<file path="config.mk">
export PLATFORM = ihp-sg13g2
export DESIGN_NAME = alu_flag_status_flat
export DESIGN_NICKNAME = d
export VERILOG_FILES = /design/src/rtl/alu_flag_status_pkg.sv /design/src/rtl/alu_flag_status_if.sv /design/src/rtl/alu_flag_status_cond_eval.sv /design/src/rtl/alu_flag_status.sv /design/src/flat_wrapper.sv
export SDC_FILE = /design/constraint.sdc
export NUM_CORES = 1
export LEC_CHECK = 0
export BUFFER_PORTS_ARGS = -buffer_cell sg13g2_buf_1
export CORE_MARGIN = 17
export CORE_UTILIZATION = 40
export DETAILED_ROUTE_END_ITERATION = 10
export GPL_TIMING_DRIVEN = 0
export HOLD_SLACK_MARGIN = 0.03
export PLACE_DENSITY = 0.62
export SYNTH_ARGS = -nofsm -noshare
export SYNTH_HDL_FRONTEND = slang
export SYNTH_SLANG_ARGS = --single-unit
</file>
<file path="constraint.sdc">
create_clock -name clk -period 1.3 [get_ports clk]
set_input_delay 0.195 -clock clk [delete_from_list [all_inputs] [get_ports clk]]
set_output_delay 0.195 -clock clk [all_outputs]
set_load 0.02 [all_outputs]
</file>
<file path="src/rtl/alu_flag_status_pkg.sv">
// Shared ALU definitions: op codes, condition codes, trap FSM states.
// No logic; no latency; no flow control.
// Imported by the flag-status consumer and its condition evaluator.
package alu_pkg;

    localparam logic [3:0] OP_ADD = 4'b1000;
    localparam logic [3:0] OP_SUB = 4'b1001;

    localparam logic [3:0] COND_EQ = 4'h0;
    localparam logic [3:0] COND_NE = 4'h1;
    localparam logic [3:0] COND_CS = 4'h2;
    localparam logic [3:0] COND_CC = 4'h3;
    localparam logic [3:0] COND_MI = 4'h4;
    localparam logic [3:0] COND_PL = 4'h5;
    localparam logic [3:0] COND_VS = 4'h6;
    localparam logic [3:0] COND_VC = 4'h7;
    localparam logic [3:0] COND_HI = 4'h8;
    localparam logic [3:0] COND_LS = 4'h9;
    localparam logic [3:0] COND_GE = 4'hA;
    localparam logic [3:0] COND_LT = 4'hB;
    localparam logic [3:0] COND_GT = 4'hC;
    localparam logic [3:0] COND_LE = 4'hD;
    localparam logic [3:0] COND_AL = 4'hE;
    localparam logic [3:0] COND_NV = 4'hF;

    typedef enum logic [1:0] {
        IDLE = 2'd0,
        REQ  = 2'd1,
        DONE = 2'd2
    } trap_state_e;

endpackage

</file>
<file path="src/rtl/alu_flag_status_if.sv">
// ALU flag bundle plus trap request/ack lines between ALU, flag consumer and control unit.
// Wiring only; no latency.
// Trap request is held until acknowledged; flags have no backpressure.
interface alu_flag_status_if #(parameter int CNT_W = 8);

    logic             flags_valid;
    logic             flag_n;
    logic             flag_z;
    logic             flag_c;
    logic             flag_v;
    logic [3:0]       alu_op;
    logic [3:0]       cond;
    logic             sticky_clr;
    logic             trap_en;
    logic             trap_ack;

    logic [3:0]       nzcv_q;
    logic             cond_true;
    logic             sticky_v;
    logic [CNT_W-1:0] ovf_count;
    logic             trap_req;
    logic [3:0]       trap_op;
    logic             trap_missed;

    modport master (
        output flags_valid, flag_n, flag_z, flag_c, flag_v, alu_op, cond,
               sticky_clr, trap_en, trap_ack,
        input  nzcv_q, cond_true, sticky_v, ovf_count, trap_req, trap_op, trap_missed
    );

    modport slave (
        input  flags_valid, flag_n, flag_z, flag_c, flag_v, alu_op, cond,
               sticky_clr, trap_en, trap_ack,
        output nzcv_q, cond_true, sticky_v, ovf_count, trap_req, trap_op, trap_missed
    );

endinterface

</file>
<file path="src/rtl/alu_flag_status_cond_eval.sv">
// Evaluates a 4-bit condition code against {N,Z,C,V}.
// Purely combinational, zero latency; no flow control.
module cond_eval
    import alu_pkg::*;
(
    input  logic [3:0] nzcv,
    input  logic [3:0] cond,
    output logic       cond_true
);

    logic n, z, c, v;
    assign {n, z, c, v} = nzcv;

    always_comb begin
        cond_true = 1'b0;
        case (cond)
            COND_EQ: cond_true = z;
            COND_NE: cond_true = !z;
            COND_CS: cond_true = c;
            COND_CC: cond_true = !c;
            COND_MI: cond_true = n;
            COND_PL: cond_true = !n;
            COND_VS: cond_true = v;
            COND_VC: cond_true = !v;
            COND_HI: cond_true = c & !z;
            COND_LS: cond_true = !c | z;
            COND_GE: cond_true = (n == v);
            COND_LT: cond_true = (n != v);
            COND_GT: cond_true = !z & (n == v);
            COND_LE: cond_true = z | (n != v);
            COND_AL: cond_true = 1'b1;
            default: cond_true = 1'b0;
        endcase
    end

endmodule

</file>
<file path="src/rtl/alu_flag_status.sv">
// Registers ALU flags, tracks overflow (sticky bit, saturating count) and raises an overflow trap.
// Flags and trap request appear 1 cycle after the input edge; cond_true is combinational from flags.
// Trap request is held until trap_ack; further overflows while pending only set trap_missed.
module alu_flag_status
    import alu_pkg::*;
#(
    parameter int CNT_W = 8
) (
    input  logic              clk,
    input  logic              rst_n,
    alu_flag_status_if.slave  bus
);

    logic [3:0]       nzcv_q, nzcv_d;
    logic             sticky_v_q, sticky_v_d;
    logic [CNT_W-1:0] ovf_count_q, ovf_count_d;
    logic [3:0]       trap_op_q, trap_op_d;
    logic             trap_missed_q, trap_missed_d;
    trap_state_e      state_q, state_d;
    logic             ovf_ev;
    logic             trap_req;

    // Only ADD/SUB overflow counts as an event; other ops still update V in nzcv.
    assign ovf_ev = bus.flags_valid & bus.flag_v & (bus.alu_op[3:1] == OP_ADD[3:1]);

    always_comb begin
        nzcv_d        = nzcv_q;
        sticky_v_d    = sticky_v_q;
        ovf_count_d   = ovf_count_q;
        trap_op_d     = trap_op_q;
        trap_missed_d = trap_missed_q;

        if (bus.flags_valid)
            nzcv_d = {bus.flag_n, bus.flag_z, bus.flag_c, bus.flag_v};

        if (ovf_ev)
            sticky_v_d = 1'b1;
        else if (bus.sticky_clr)
            sticky_v_d = 1'b0;

        if (ovf_ev && (ovf_count_q != {CNT_W{1'b1}}))
            ovf_count_d = ovf_count_q + CNT_W'(1);

        if (ovf_ev && (state_q == REQ))
            trap_missed_d = 1'b1;
        else if (bus.sticky_clr)
            trap_missed_d = 1'b0;

        if (ovf_ev && bus.trap_en && (state_q != REQ))
            trap_op_d = bus.alu_op;
    end

    always_comb begin
        state_d = state_q;
        case (state_q)
            REQ:     state_d = bus.trap_ack ? DONE : REQ;
            default: state_d = (ovf_ev && bus.trap_en) ? REQ : IDLE;
        endcase
    end

    always_comb begin
        trap_req = (state_q == REQ);
    end

    always_ff @(posedge clk or negedge rst_n) begin
        if (!rst_n)
            state_q <= IDLE;
        else
            state_q <= state_d;
    end

    always_ff @(posedge clk or negedge rst_n) begin
        if (!rst_n) begin
            nzcv_q        <= 4'b0000;
            sticky_v_q    <= 1'b0;
            ovf_count_q   <= '0;
            trap_op_q     <= 4'b0000;
            trap_missed_q <= 1'b0;
        end else begin
            nzcv_q        <= nzcv_d;
            sticky_v_q    <= sticky_v_d;
            ovf_count_q   <= ovf_count_d;
            trap_op_q     <= trap_op_d;
            trap_missed_q <= trap_missed_d;
        end
    end

    cond_eval u_cond_eval (
        .nzcv      (nzcv_q),
        .cond      (bus.cond),
        .cond_true (bus.cond_true)
    );

    assign bus.nzcv_q      = nzcv_q;
    assign bus.sticky_v    = sticky_v_q;
    assign bus.ovf_count   = ovf_count_q;
    assign bus.trap_req    = trap_req;
    assign bus.trap_op     = trap_op_q;
    assign bus.trap_missed = trap_missed_q;

endmodule
</file>
<file path="src/flat_wrapper.sv">
// flat-port wrapper written by rule: the top's interface ports become plain ports
module alu_flag_status_flat import alu_pkg::*;
#(
    parameter int CNT_W = 8
)
  (clk, rst_n, bus_flags_valid, bus_flag_n, bus_flag_z, bus_flag_c, bus_flag_v, bus_alu_op, bus_cond, bus_sticky_clr, bus_trap_en, bus_trap_ack, bus_nzcv_q, bus_cond_true, bus_sticky_v, bus_ovf_count, bus_trap_req, bus_trap_op, bus_trap_missed);
  alu_flag_status_if #(.CNT_W(CNT_W)) bus_i ();
  input  logic clk;
  input  logic rst_n;
  input wire logic [$bits(bus_i.flags_valid)-1:0] bus_flags_valid;
  input wire logic [$bits(bus_i.flag_n)-1:0] bus_flag_n;
  input wire logic [$bits(bus_i.flag_z)-1:0] bus_flag_z;
  input wire logic [$bits(bus_i.flag_c)-1:0] bus_flag_c;
  input wire logic [$bits(bus_i.flag_v)-1:0] bus_flag_v;
  input wire logic [$bits(bus_i.alu_op)-1:0] bus_alu_op;
  input wire logic [$bits(bus_i.cond)-1:0] bus_cond;
  input wire logic [$bits(bus_i.sticky_clr)-1:0] bus_sticky_clr;
  input wire logic [$bits(bus_i.trap_en)-1:0] bus_trap_en;
  input wire logic [$bits(bus_i.trap_ack)-1:0] bus_trap_ack;
  output wire logic [$bits(bus_i.nzcv_q)-1:0] bus_nzcv_q;
  output wire logic [$bits(bus_i.cond_true)-1:0] bus_cond_true;
  output wire logic [$bits(bus_i.sticky_v)-1:0] bus_sticky_v;
  output wire logic [$bits(bus_i.ovf_count)-1:0] bus_ovf_count;
  output wire logic [$bits(bus_i.trap_req)-1:0] bus_trap_req;
  output wire logic [$bits(bus_i.trap_op)-1:0] bus_trap_op;
  output wire logic [$bits(bus_i.trap_missed)-1:0] bus_trap_missed;
  assign bus_i.flags_valid = bus_flags_valid;
  assign bus_i.flag_n = bus_flag_n;
  assign bus_i.flag_z = bus_flag_z;
  assign bus_i.flag_c = bus_flag_c;
  assign bus_i.flag_v = bus_flag_v;
  assign bus_i.alu_op = bus_alu_op;
  assign bus_i.cond = bus_cond;
  assign bus_i.sticky_clr = bus_sticky_clr;
  assign bus_i.trap_en = bus_trap_en;
  assign bus_i.trap_ack = bus_trap_ack;
  assign bus_nzcv_q = bus_i.nzcv_q;
  assign bus_cond_true = bus_i.cond_true;
  assign bus_sticky_v = bus_i.sticky_v;
  assign bus_ovf_count = bus_i.ovf_count;
  assign bus_trap_req = bus_i.trap_req;
  assign bus_trap_op = bus_i.trap_op;
  assign bus_trap_missed = bus_i.trap_missed;
  alu_flag_status #(.CNT_W(CNT_W)) u_core (.clk(clk), .rst_n(rst_n), .bus(bus_i));
endmodule
</file>
# --- After elaboration in Yosys (flattened, before gate mapping) ---
# Cells that the tools add are included.
# Widths: inputs -> output; s select.
classes:
  order_cmp: 0
  n_div: 0
  bitwise_logic: 6
  shifts: 0
  muxes: 7
  add_sub_neg: 1
  mul: 0
  n_reduce_logical: 11
  n_eq_ne: 20
op_table:
  columns: ["operator", "n"]
  rows:
  - ["$eq 4x4->1 const B", 7]
  - ["$eq 4x3->1 const B", 4]
  - ["$pmux 1 s15", 1]
  - ["$add 8x1->8 const B", 1]
  - ["$eq 4x2->1 const B", 2]
  - ["$ne 8x8->1 const B", 1]
  - ["$and 1x1->1", 4]
  - ["$eq 4x1->1 const B", 1]
  - ["$logic_and 1x1->1", 4]
  - ["$logic_not 1->1", 4]
  - ["$logic_not 4->1", 1]
  - ["$mux 1", 4]
  - ["$mux 2", 2]
  - ["$reduce_bool 2->1", 2]
  - ["$eq 3x3->1 const B", 1]
  - ["$eq 2x1->1 const B", 1]
  - ["$ne 2x1->1 const B", 1]
  - ["$or 1x1->1", 2]
  - ["$eq 1x1->1", 1]
  - ["$ne 1x1->1", 1]
totals:
  input_bits: 18
  latchBits: 0
  mem_count: 0
  mem_bits_rw: 0
  wordCells: 51
  regBits: 20
  romBits: 0

# --- Longest topological paths before layout ---
# Gate-level depths: netlist (run 1).
logic_depth:
  word_depth: 5
  ltp_mapped: 5
  mapped_depth_nobuf: 4

# --- By module ---
# From an unflattened synthesis (run 1), not the netlist that was laid out.
hier_totals:
  cells_unflattened: 80
  hier_area_um2: 1658.4
by_module_without_submodules:
  columns: ["mod", "cells_each", "area_each_um2", "seq_area_each_um2", "instances"]
  rows:
  - ["alu_flag_status", 66, 1520.5, 979.8, 1]
  - ["cond_eval", 14, 137.9, 0.0, 1]

# --- Least setup slack after synthesis (run 1) ---
# OpenSTA, ideal clock, no wires.
synth_timing:
  path_kind: "flip-flop to output port"
  start: "register u_core.nzcv_q[3] (netlist: u_core.bus.nzcv_q[3])"
  end: "output bus_cond_true"
  arrival_time_ns: 0.854
  path_slack_ns: 0.251
  path_stages_with_launch: 5
  required_time_ns: 1.105
  path_cell_list: "dfrbpq_1 > xor2_1 > or3_1 > a21o_1 > nand4_1"
synth_via:
  elab_chain_cells: 3
  word_cells_on_any_way: 6
  cone_classes: "2 x eq/ne; 1 x mux; 2 x bitwise; 1 x reduce/logical"
synth_lines:
  columns: ["item", "line", "rtl"]
  rows:
  - ["start: declaration", "alu_flag_status.sv:14", "logic [3:0] nzcv_q, nzcv_d;"]
  - ["start signal: assignment", "alu_flag_status.sv:80", "nzcv_q <= nzcv_d;"]
  - ["$ne 1x1->1 or $eq 1x1->1 (tied branches)", null, null]
  - ["$or 1x1->1 or $and 1x1->1 (tied branches)", "alu_flag_status_cond_eval.sv:30, alu_flag_status_cond_eval.sv:29", null]
  - ["$pmux 1 s15 *", "alu_flag_status_cond_eval.sv:16", "case (cond)"]
  - ["end: declaration", "flat_wrapper.sv:21", "output wire logic [$bits(bus_i.cond_true)-1:0] bus_cond_true;"]
# Mark *: on every way between the ends. The rest lies on a longest branch, timed or not.

# --- Final worst setup path (run 1) ---
layout_timing:
  start: "register u_core.nzcv_q[2] (netlist: u_core.bus.nzcv_q[2])"
  end: "output bus_cond_true"
layout_via:
  elab_chain_cells: 3
  word_cells_on_any_way: 6
  cone_classes: "1 x mux; 4 x bitwise; 1 x reduce/logical"
layout_lines:
  columns: ["item", "line"]
  rows:
  - ["$logic_not 1->1", "alu_flag_status_cond_eval.sv:18, alu_flag_status_cond_eval.sv:25, alu_flag_status_cond_eval.sv:29"]
  - ["$and 1x1->1 (on tied branches)", "alu_flag_status_cond_eval.sv:29, alu_flag_status_cond_eval.sv:25"]
  - ["$pmux 1 s15 *", "alu_flag_status_cond_eval.sv:16"]
# Marks and branches as above.

==> reports/qor.csv, run 1 <==
metric,value,unit
status,"complete, no violations",
syn_avg_cell_area,19.20,um2
crit_path_end_kind,output pin,
die-width,100.8,um
fin_skew,0.004071,ns
cts_sinks,20,
cp-start-kind,register,
layout_min_cycle_time,1.177,ns
setup_violations,0,
cts_tree,built,
drc,0,
r2r_slack,0.21,ns
core,0.004257,mm2
die_height,100.8,um
tightestPinTransition,0.2408,ns
power.share.clock,14.9,%
grt_pass1_wl,5234,um
start_util,41.94,%
worstHoldPathType,in2reg,
timing.setup.tns,0,ns
switchingPower,0.2682,mW
cts-root-buf,buf_2,
worst_ep_arrival_time,0.98,ns
hold_path_startpoint,bus_trap_ack,
rsz0062_at_grt,no,
layout-drive-gt1-share,11.51,%
tap_cells,0,
yosysSeqAreaShare,54.88,%
netlist_area,0.001785,mm2
p_leak,135.7,nW
internal-power,1.067,mW
drtPass1Iterations,3,
crit_slowest_cell,dfrbpq_1,
cts_buffers,5,
dp_hpwl,2647,um
metal4_length,0,um
ctsLongestPathBuffers,2,
regToRegStartpoint,u_core.bus.ovf_count[0]$_DFFE_PN0P_,
min_path_cells,2,
timing.rr.end,u_core.bus.ovf_count[6]$_DFFE_PN0P_,
gp_congestion,0.5277,
synth_area_leaders,"dfrbpq_1 (55%), mux2_1 (7.1%), mux2_2 (3.4%)",
grt_start_max_net_pins,9,
drt-total-wl,3180,um
wire_per_inst,22.88,um
cp_data_required_time,1.11,ns
crit_fanout,5,
drv_fanout,0,
design.die.area,0.01016,mm2
diodes,0,
cpPeakStageDelay,0.21,ns
syn2layout_area_growth,19.72,%
grt_usage,4.719,%
ys_types,28,
hold_end,u_core.state_q[0]$_DFF_PN0_,
grt_overflow,0,
ys.flop_type,dfrbpq_1,
row_count,17,
path_delay_family,flip-flops,
synth_top_area_share,54.88,%
first_iter_violations,30,
seq_power_share,71.3,%
ff2ff_path_depth,4,
pwr-share-comb,13.8,%
clk_pin_slew_worst_paths,0.06,ns
maxSlewViolCount,0,
detail-route-antenna-nets,0,
vias_per_cell,5.482,
metal2_length,1760,um
ir_worst_vdd,3.484,mV
syn-instance-count,93,
hold_viol,0,
top_level_ports,38,
antenna_found_initial,0,
clock_latency,0.19,ns
ys_ff_latch,20,
max_cap_violations,0,
num_vias,762,
first_global_vias,868,
power_density,624.7,mW/mm2
yosysWarnings,1,
switching_share,20.09,%
timing.fmax,0.8498,GHz
fin_crit_sh,90.52,%
portBuffers,36,
final_nets,159,
synth_top_cell_by_area,dfrbpq_1,
synth_fp_nets,111,
slew_headroom,90.40,%
critPathKind,reg2out,
power,1.335,mW
crit_buf_inv,1,
cts.htree.levels,2,
wl_metal3,1419,um
cp_cell_sequence,"mux2_1, xor2_1, a22oi_1, nand4_1, buf_2",
==> per-stage QoR <==
stage               setup WS [ns]  instance area, um2  utilization, %  hold WS (ns)  cells
floorplan                  0.2510                1785               -        0.2764     93
global placement          0.08779                2047           48.08        0.2641    129
detailed placement        0.08219                2068           48.59        0.2667    132
CTS                       0.02779                2114           49.66        0.1518    137
global route             0.006941                2137           50.21        0.1458    139
finish                     0.1232                2137           50.21        0.1604    139
==> registers in the layout (all words and copies together) (netlist names) <==
name / flops
u_core.bus.trap_missed: 1
u_core.bus.nzcv_q: 4
u_core.bus.trap_op: 4
u_core.state_q: 2
u_core.bus.ovf_count: 8
u_core.bus.sticky_v: 1
==> worst reg2reg max path, delay by kind of cell (launching register included) <==
family           cells  stage delay (ns)
AND/OR/NAND/NOR      3             0.57
flip-flops           1             0.25
multiplexers         1             0.16
==> power groups by stage <==
stage                     sequential [mW]  combinational, mW  clock (mW)
after global routing                0.958              0.205       0.231
after global placement              0.961              0.179           0
final                               0.952              0.185       0.199
after CTS                           0.950              0.184       0.207
after floorplan                     0.993             0.0723           0
after detailed placement            0.963              0.184           0
==> layer usage <==
| metal | share of wire (%) | global-route usage, % | vias up |
|---|---|---|---|
| Metal2 | 55 | 12.08 | 335 |
| Metal5 | 0 | 0 | - |
| Metal1 | - | - | 427 |
| Metal4 | 0 | 0 | 0 |
| Metal3 | 45 | 7.431 | 0 |
==> placed cells by master, fill, tap and decap left out <==
cell type	instances
a21oi_1	1
nor2_1	3
nand3_1	3
nand2b_2	1
nor3_1	1
nor3_2	1
dfrbpq_1	18
mux2_1	7
a21o_1	2
and4_1	1
inv_1	8
or3_1	1
buf_1	41
o21ai_1	6
nor2_2	1
dfrbpq_2	2
nor2b_1	2
and2_1	4
xor2_1	2
nor4_2	1
xnor2_1	4
nand2_2	1
buf_2	6
nand2_1	6
mux2_2	3
and3_1	1
or2_1	1
nand4_1	5
nand2b_1	3
nand3b_1	1
a22oi_1	2
==> worst max path at each step <==
| stage | from | end | cells after the start |
|---|---|---|---|
| after floorplan | u_core.bus.nzcv_q[3]$_DFFE_PN0P_ | bus_cond_true | 4 |
| after global placement | bus_flags_valid | u_core.bus.trap_op[0]$_DFFE_PN0P_ | 5 |
| after detailed placement | bus_flags_valid | u_core.bus.trap_op[0]$_DFFE_PN0P_ | 5 |
| after CTS | u_core.bus.nzcv_q[3]$_DFFE_PN0P_ | bus_cond_true | 5 |
| after global routing | u_core.bus.nzcv_q[0]$_DFFE_PN0P_ | bus_cond_true | 5 |
| final | u_core.bus.nzcv_q[2]$_DFFE_PN0P_ | bus_cond_true | 5 |
==> cells in the mapped netlist, types with 2 or more instances <==
library cell	count
nand2_1	6
xnor2_1	4
nand3_1	3
nand4_1	5
inv_1	8
a22oi_1	2
xor2_1	2
a21o_1	2
dfrbpq_1	20
nor2_1	4
nand2b_1	3
o21ai_1	6
and2_1	4
mux2_1	7
mux2_2	3
nor2b_1	2
==> area by class of cell <==
cell class / instances / area [um2]
Fill cell: 278 / 2119
Sequential cell: 20 / 983.4
Multi-Input combinational cell: 64 / 758.4
Timing Repair Buffer: 41 / 299.4
Clock buffer: 5 / 45.36
Inverter: 8 / 43.55
Buffer: 1 / 7.258
==> cells by family (layout without fill, tap and decap cells) <==
| group | count (synthesis) | in the layout | synth area share (%) |
|---|---|---|---|
| mux | 10 | 10 | 10.47 |
| buf+inv | 9 | 55 | 2.846 |
| simple gates | 37 | 37 | 20.73 |
| flops | 20 | 20 | 54.88 |
| xor+xnor | 6 | 6 | 4.878 |
| compound gates | 11 | 11 | 6.195 |
==> timing repair <==
action | CTS | global route
resized for setup | 0 | 4
hold buffers | 0 | 0
setup buffers | 0 | 2
endpoints found under the setup margin | 0 | 1
(Power assumes the default switching activity.)
==> inputs of run 2 (changes only) <==
ABC_AREA = 1   (was default)
==> run 2 against run 1 <==
Maximum frequency down 1.7%. Sequential power down 1%. Core utilization up 0.21 points. Worst hold slack worse by 0.0053 ns. Clock-buffer cell count unchanged.
==> reports/qor.csv, run 2 <==
metric,value,unit
cts_buffers,5,
syn_avg_cell_area,15.01,um2
num_vias,891,
clock_latency,0.19,ns
drtPass1Iterations,3,
tightestPinTransition,0.4033,ns
crit_path_end_kind,register,
ctsLongestPathBuffers,2,
status,"complete, no violations",
grt_overflow,0,
ys_ff_latch,20,
layout_min_cycle_time,1.197,ns
worstHoldPathType,in2reg,
power_density,614.2,mW/mm2
drc,0,
switching_share,20.98,%
start_util,42.39,%
top_level_ports,38,
power.share.clock,15.2,%
layout_commonest_cell,buf_1,
grt_start_max_net_pins,9,
ctsHoldBuffers,0,
die-width,101.7,um
internal-power,1.057,mW
die_height,101.7,um
cts-root-buf,buf_2,
cts.htree.levels,2,
cp_data_required_time,1.36,ns
synth_top_area_share,53.52,%
ys_types,18,
timing.fmax,0.8356,GHz
core,0.004318,mm2
row_count,17,
largest_reg_flops,8,
grt_pass1_wl,5601,um
hold_viol,0,
yosysSeqAreaShare,53.52,%
fin_crit_sh,92.06,%
synth_xor_xnor_area_share,3.171,%
pwr-share-comb,14.4,%
synth_comb_area_leader,simple AND/OR/NAND/NOR gates,
drv_fanout,0,
diodes,0,
crit_fanout,8,
r2r_slack,0.13,ns
holdWs,0.1551,ns
first_global_vias,915,
portBuffers,37,
synth_common_cells,"nand2_1 (35), dfrbpq_1 (20), inv_1 (18)",
maxSlewViolCount,0,
synth_area_leaders,"dfrbpq_1 (54%), nand2_1 (14%), nand3_1 (6.9%)",
layout-drive-gt1-share,5.952,%
synth_compound_area_share,6.938,%
p_leak,139.0,nW
detail-route-antenna-nets,0,
fillers,266,
seq_power_share,70.4,%
worst_ep_arrival_time,1.26,ns
yosys.area_share.simple,30.03,%
wire_per_inst,20.11,um
first_iter_violations,23,
tap_cells,0,
final_nets,188,
critPathKind,in2reg,
gp_congestion,0.5371,
syn-instance-count,122,
cp-start-kind,input port,
grt_usage,4.908,%
slew_headroom,83.92,%
rsz0062_at_grt,no,
synth_top_cell_by_area,dfrbpq_1,
switchingPower,0.2805,mW
synth_fp_nets,140,
ir_worst_vdd,5.467,mV
fin_skew,0.003695,ns
vias_per_cell,5.304,
synthMuxAreaShare,0.9911,%
max_cap_violations,0,
design.die.area,0.01033,mm2
pre_cts_slack,-0.1234,ns
final_cell_mix,"buf_1 (41), nand2_1 (35), inv_1 (18), dfrbpq_1 (18), nand3_1 (14)",
dp_hpwl,2709,um
cts_sinks,20,
netlist_area,0.001831,mm2
drt-total-wl,3379,um
setup_violations,0,
clk_pin_slew_worst_paths,0.06,ns
cts_tree,built,
yosysMostFrequentCell,nand2_1,
worst_slack,0.1033,ns
ys.flop_type,dfrbpq_1,
yosysWarnings,1,
antenna_found_initial,0,
syn2layout_area_growth,18.93,%
## run 2: cell types whose count changed in the layout (fill, tap and decap cells not counted), sizes merged, moves of 3 or more
cell / previous run / this run
a21oi: 1 / 4
and2: 4 / 0
inv: 8 / 18
mux2: 10 / 1
nand2: 7 / 36
nand3: 3 / 14
nand4: 5 / 0
nor2b: 2 / 6
o21ai: 6 / 10
## run 2: final timing paths
| path | from | to | cells past startpoint |
|---|---|---|---|
| min in group asynchronous | rst_n | u_core.bus.ovf_count[3]$_DFFE_PN0P_ | 2 |
| setup reg to reg | u_core.bus.ovf_count[0]$_DFFE_PN0P_ | u_core.bus.ovf_count[0]$_DFFE_PN0P_ | 5 |
| hold / removal | bus_trap_ack | u_core.state_q[0]$_DFF_PN0_ | 2 |
| max in group asynchronous | rst_n | u_core.bus.ovf_count[2]$_DFFE_PN0P_ | 3 |
| hold reg to reg | u_core.bus.trap_op[2]$_DFFE_PN0P_ | u_core.bus.trap_op[2]$_DFFE_PN0P_ | 1 |
| setup / recovery | bus_flags_valid | u_core.bus.trap_op[0]$_DFFE_PN0P_ | 5 |
## run 2: cell type report
cell class | count | area [um2] | share of cell area, %
inverters | 18 | 97.98 | 4.500
multi-input cells | 84 | 753.0 | 34.58
clock buffers | 5 | 45.36 | 2.083
flip-flops and latches | 20 | 983.4 | 45.17
repair buffers | 41 | 297.6 | 13.67
## run 2: power by group through the flow
stage	combinational, mW	clock (mW)	sequential, mW
global route	0.215	0.240	0.946
floorplan	0.0829	0	0.986
global placement	0.189	0	0.954
detailed placement	0.195	0	0.954
CTS	0.195	0.213	0.941
finish	0.192	0.203	0.942
## run 2: cell families after synthesis
kind of cell | Yosys count
DFF | 20
muxes | 1
buffers and inverters | 18
and+or+nand+nor | 65
AOI/OAI and AO/OA | 14
xor gates and xnor gates | 4
## run 2: worst max-delay path: stages
cell     delay (ns)
buf_1          0.13
nand2_1        0.12
nor4_2         0.34
nand3_1        0.32
o21ai_1        0.14
## run 2: what timing repair did
action	4_1_cts	5_1_grt
endpoints found under the setup margin	0	7
resized for setup	0	2
setup buffers	0	1
## run 2: metrics by stage
stage                     instances  total power, mW  instance area [um2]  TNS (ns)  util, %
after CTS                       167            1.349                 2166         0    50.17
final                           168            1.337                 2177         0    50.42
after detailed placement        162            1.149                 2121   -0.3854    49.12
after global routing            168            1.401                 2177         0    50.42
after global placement          159            1.143                 2099   -0.3422    48.61
after floorplan                 122            1.068                 1831         0        -
## run 2: per-layer routing
metal / global-route usage, % / up-vias / routed length (um)
Metal1: - / 500 / -
Metal2: 11.70 / 380 / 1706
Metal3: 8.362 / 11 / 1657
Metal4: 0 / 0 / 15
Metal5: 0 / - / 0
==> inputs of run 3 (changes only) <==
clock period = 1.5 ns   (was 1.3 ns; I/O delays follow)
==> run 3 against run 2 <==
Non-clock buffer count fell by 1. Routed wire length fell by 0.18%. Combinational power fell by 14%. Critical path depth did not move. Critical path type unchanged. Critical endpoint unchanged. Largest cell class unchanged. Largest power group unchanged.
==> reports/qor.csv, run 3 (same netlist as run 2, synthesis figures left out) <==
metric,value,unit
status,"complete, no violations",
syn2layout_area_growth,18.33,%
hold_path_startpoint,bus_trap_ack,
gp_congestion,0.5371,
grt_usage,4.908,%
vias_per_cell,5.293,
ctsHoldBuffers,0,
cp-startpoint,bus_flags_valid,
layout-drive-gt1-share,4.790,%
regToRegStartpoint,u_core.bus.ovf_count[0]$_DFFE_PN0P_,
dp_hpwl,2709,um
cts_tree,built,
ff2ff_path_depth,5,
clock_latency,0.19,ns
die-width,101.7,um
cts_sinks,20,
worstHoldPathType,in2reg,
hold_viol,0,
grt_pass1_wl,5601,um
cts.htree.levels,2,
ctsLongestPathBuffers,2,
row_count,17,
first_iter_violations,18,
path_depth,5,
largest_reg_flops,8,
drt-total-wl,3373,um
grt_overflow,0,
diodes,0,
portBuffers,37,
grt_start_max_net_pins,9,
placed_cells,162,
antenna_found_initial,0,
metal2_length,1681,um
cts_setup_buffers,0,
rsz0062_at_grt,no,
drc,0,
cp-start-kind,input port,
metal4_length,39,um
crit_fanout,8,
crit_slowest_cell,nor4_2,
cp_data_required_time,1.56,ns
worst_ep_arrival_time,1.28,ns
layout_commonest_cell,buf_1,
wire_per_inst,20.20,um
cp_cell_sequence,"buf_1, nand2_1, nor4_2, nand3_1, o21ai_1",
timing.setup.tns,0,ns
detail-route-antenna-nets,0,
final_cells,167,
tap_cells,0,
die_height,101.7,um
final_cell_mix,"buf_1 (40), nand2_1 (35), dfrbpq_1 (20)",
num_vias,884,
slew_headroom,84.11,%
cpPeakStageDelay,0.34,ns
maxSlewViolCount,0,
fin_skew,0.003460,ns
drv_fanout,0,
layout_min_cycle_time,1.223,ns
p_leak,139.9,nW
crit_path_end_kind,register,
timing.fmax,0.8177,GHz
start_util,42.39,%
min_path_cells,2,
setup_violations,0,
cts-root-buf,buf_2,
ir_worst_vdd,4.738,mV
design.die.area,0.01033,mm2
power_density,534.3,mW/mm2
wl_metal3,1651,um
first_global_vias,915,
core,0.004318,mm2
cts_resized,0,
fin_crit_sh,81.52,%
max_cap_violations,0,
top_level_ports,38,
clk_pin_slew_worst_paths,0.06,ns
cts_buffers,5,
crit_buf_inv,1,
drtPass1Iterations,3,
critPathKind,in2reg,
final_nets,187,
path_delay_family,simple AND/OR/NAND/NOR gates,
tightestPinTransition,0.3983,ns
power,1.157,mW
[run 3: worst paths after layout]
check | end | slack, ns
max in group asynchronous | u_core.bus.ovf_count[2]$_DFFE_PN0P_ | 0.84
max | u_core.bus.trap_op[0]$_DFFE_PN0P_ | 0.28
max reg2reg | u_core.bus.ovf_count[0]$_DFFE_PN0P_ | 0.28
min | u_core.state_q[0]$_DFF_PN0_ | 0.19
min reg2reg | u_core.bus.trap_op[2]$_DFFE_PN0P_ | 0.28
min in group asynchronous | u_core.bus.ovf_count[3]$_DFFE_PN0P_ | 0.36
[run 3: where the power goes]
| part | internal, mW | switching [mW] | total [mW] |
|---|---|---|---|
| logic | 0.0659 | 0.100 | 0.166 |
| clock network | 0.0663 | 0.110 | 0.176 |
| registers | 0.782 | 0.0330 | 0.815 |
[run 3: layout make-up]
class                           count  area [um2]
Sequential cell                    20       979.8
Clock buffer                        5       45.36
Fill cell                         265        2152
Inverter                           18       97.98
Multi-Input combinational cell     84       753.0
Timing Repair Buffer               40       290.3
[run 3: worst reg2reg max path, delay by kind of cell, from the launching register on]
| family | cells | stage delay, ns |
|---|---|---|
| simple gates | 4 | 0.75 |
| xor+xnor | 1 | 0.11 |
| flops | 1 | 0.24 |
[run 3: through the flow]
step / hold slack (ns) / setup slack, ns / area [um2] / utilization [%]
after global placement: 0.2663 / 0.07792 / 2099 / 48.61
after detailed placement: 0.2667 / 0.04658 / 2121 / 49.12
after global routing: 0.1659 / 0.1558 / 2166 / 50.17
after CTS: 0.1702 / 0.2667 / 2166 / 50.17
final: 0.1852 / 0.2771 / 2166 / 50.17
after floorplan: 0.3059 / 0.4020 / 1831 / -
[run 3: layer usage]
| layer | part of all wire [%] | vias to the layer above | GRT usage [%] |
|---|---|---|---|
| Metal3 | 49 | 11 | 8.362 |
| Metal1 | - | 498 | - |
| Metal4 | 1.2 | 0 | 0 |
| Metal5 | 0 | - | 0 |
| Metal2 | 50 | 375 | 11.70 |
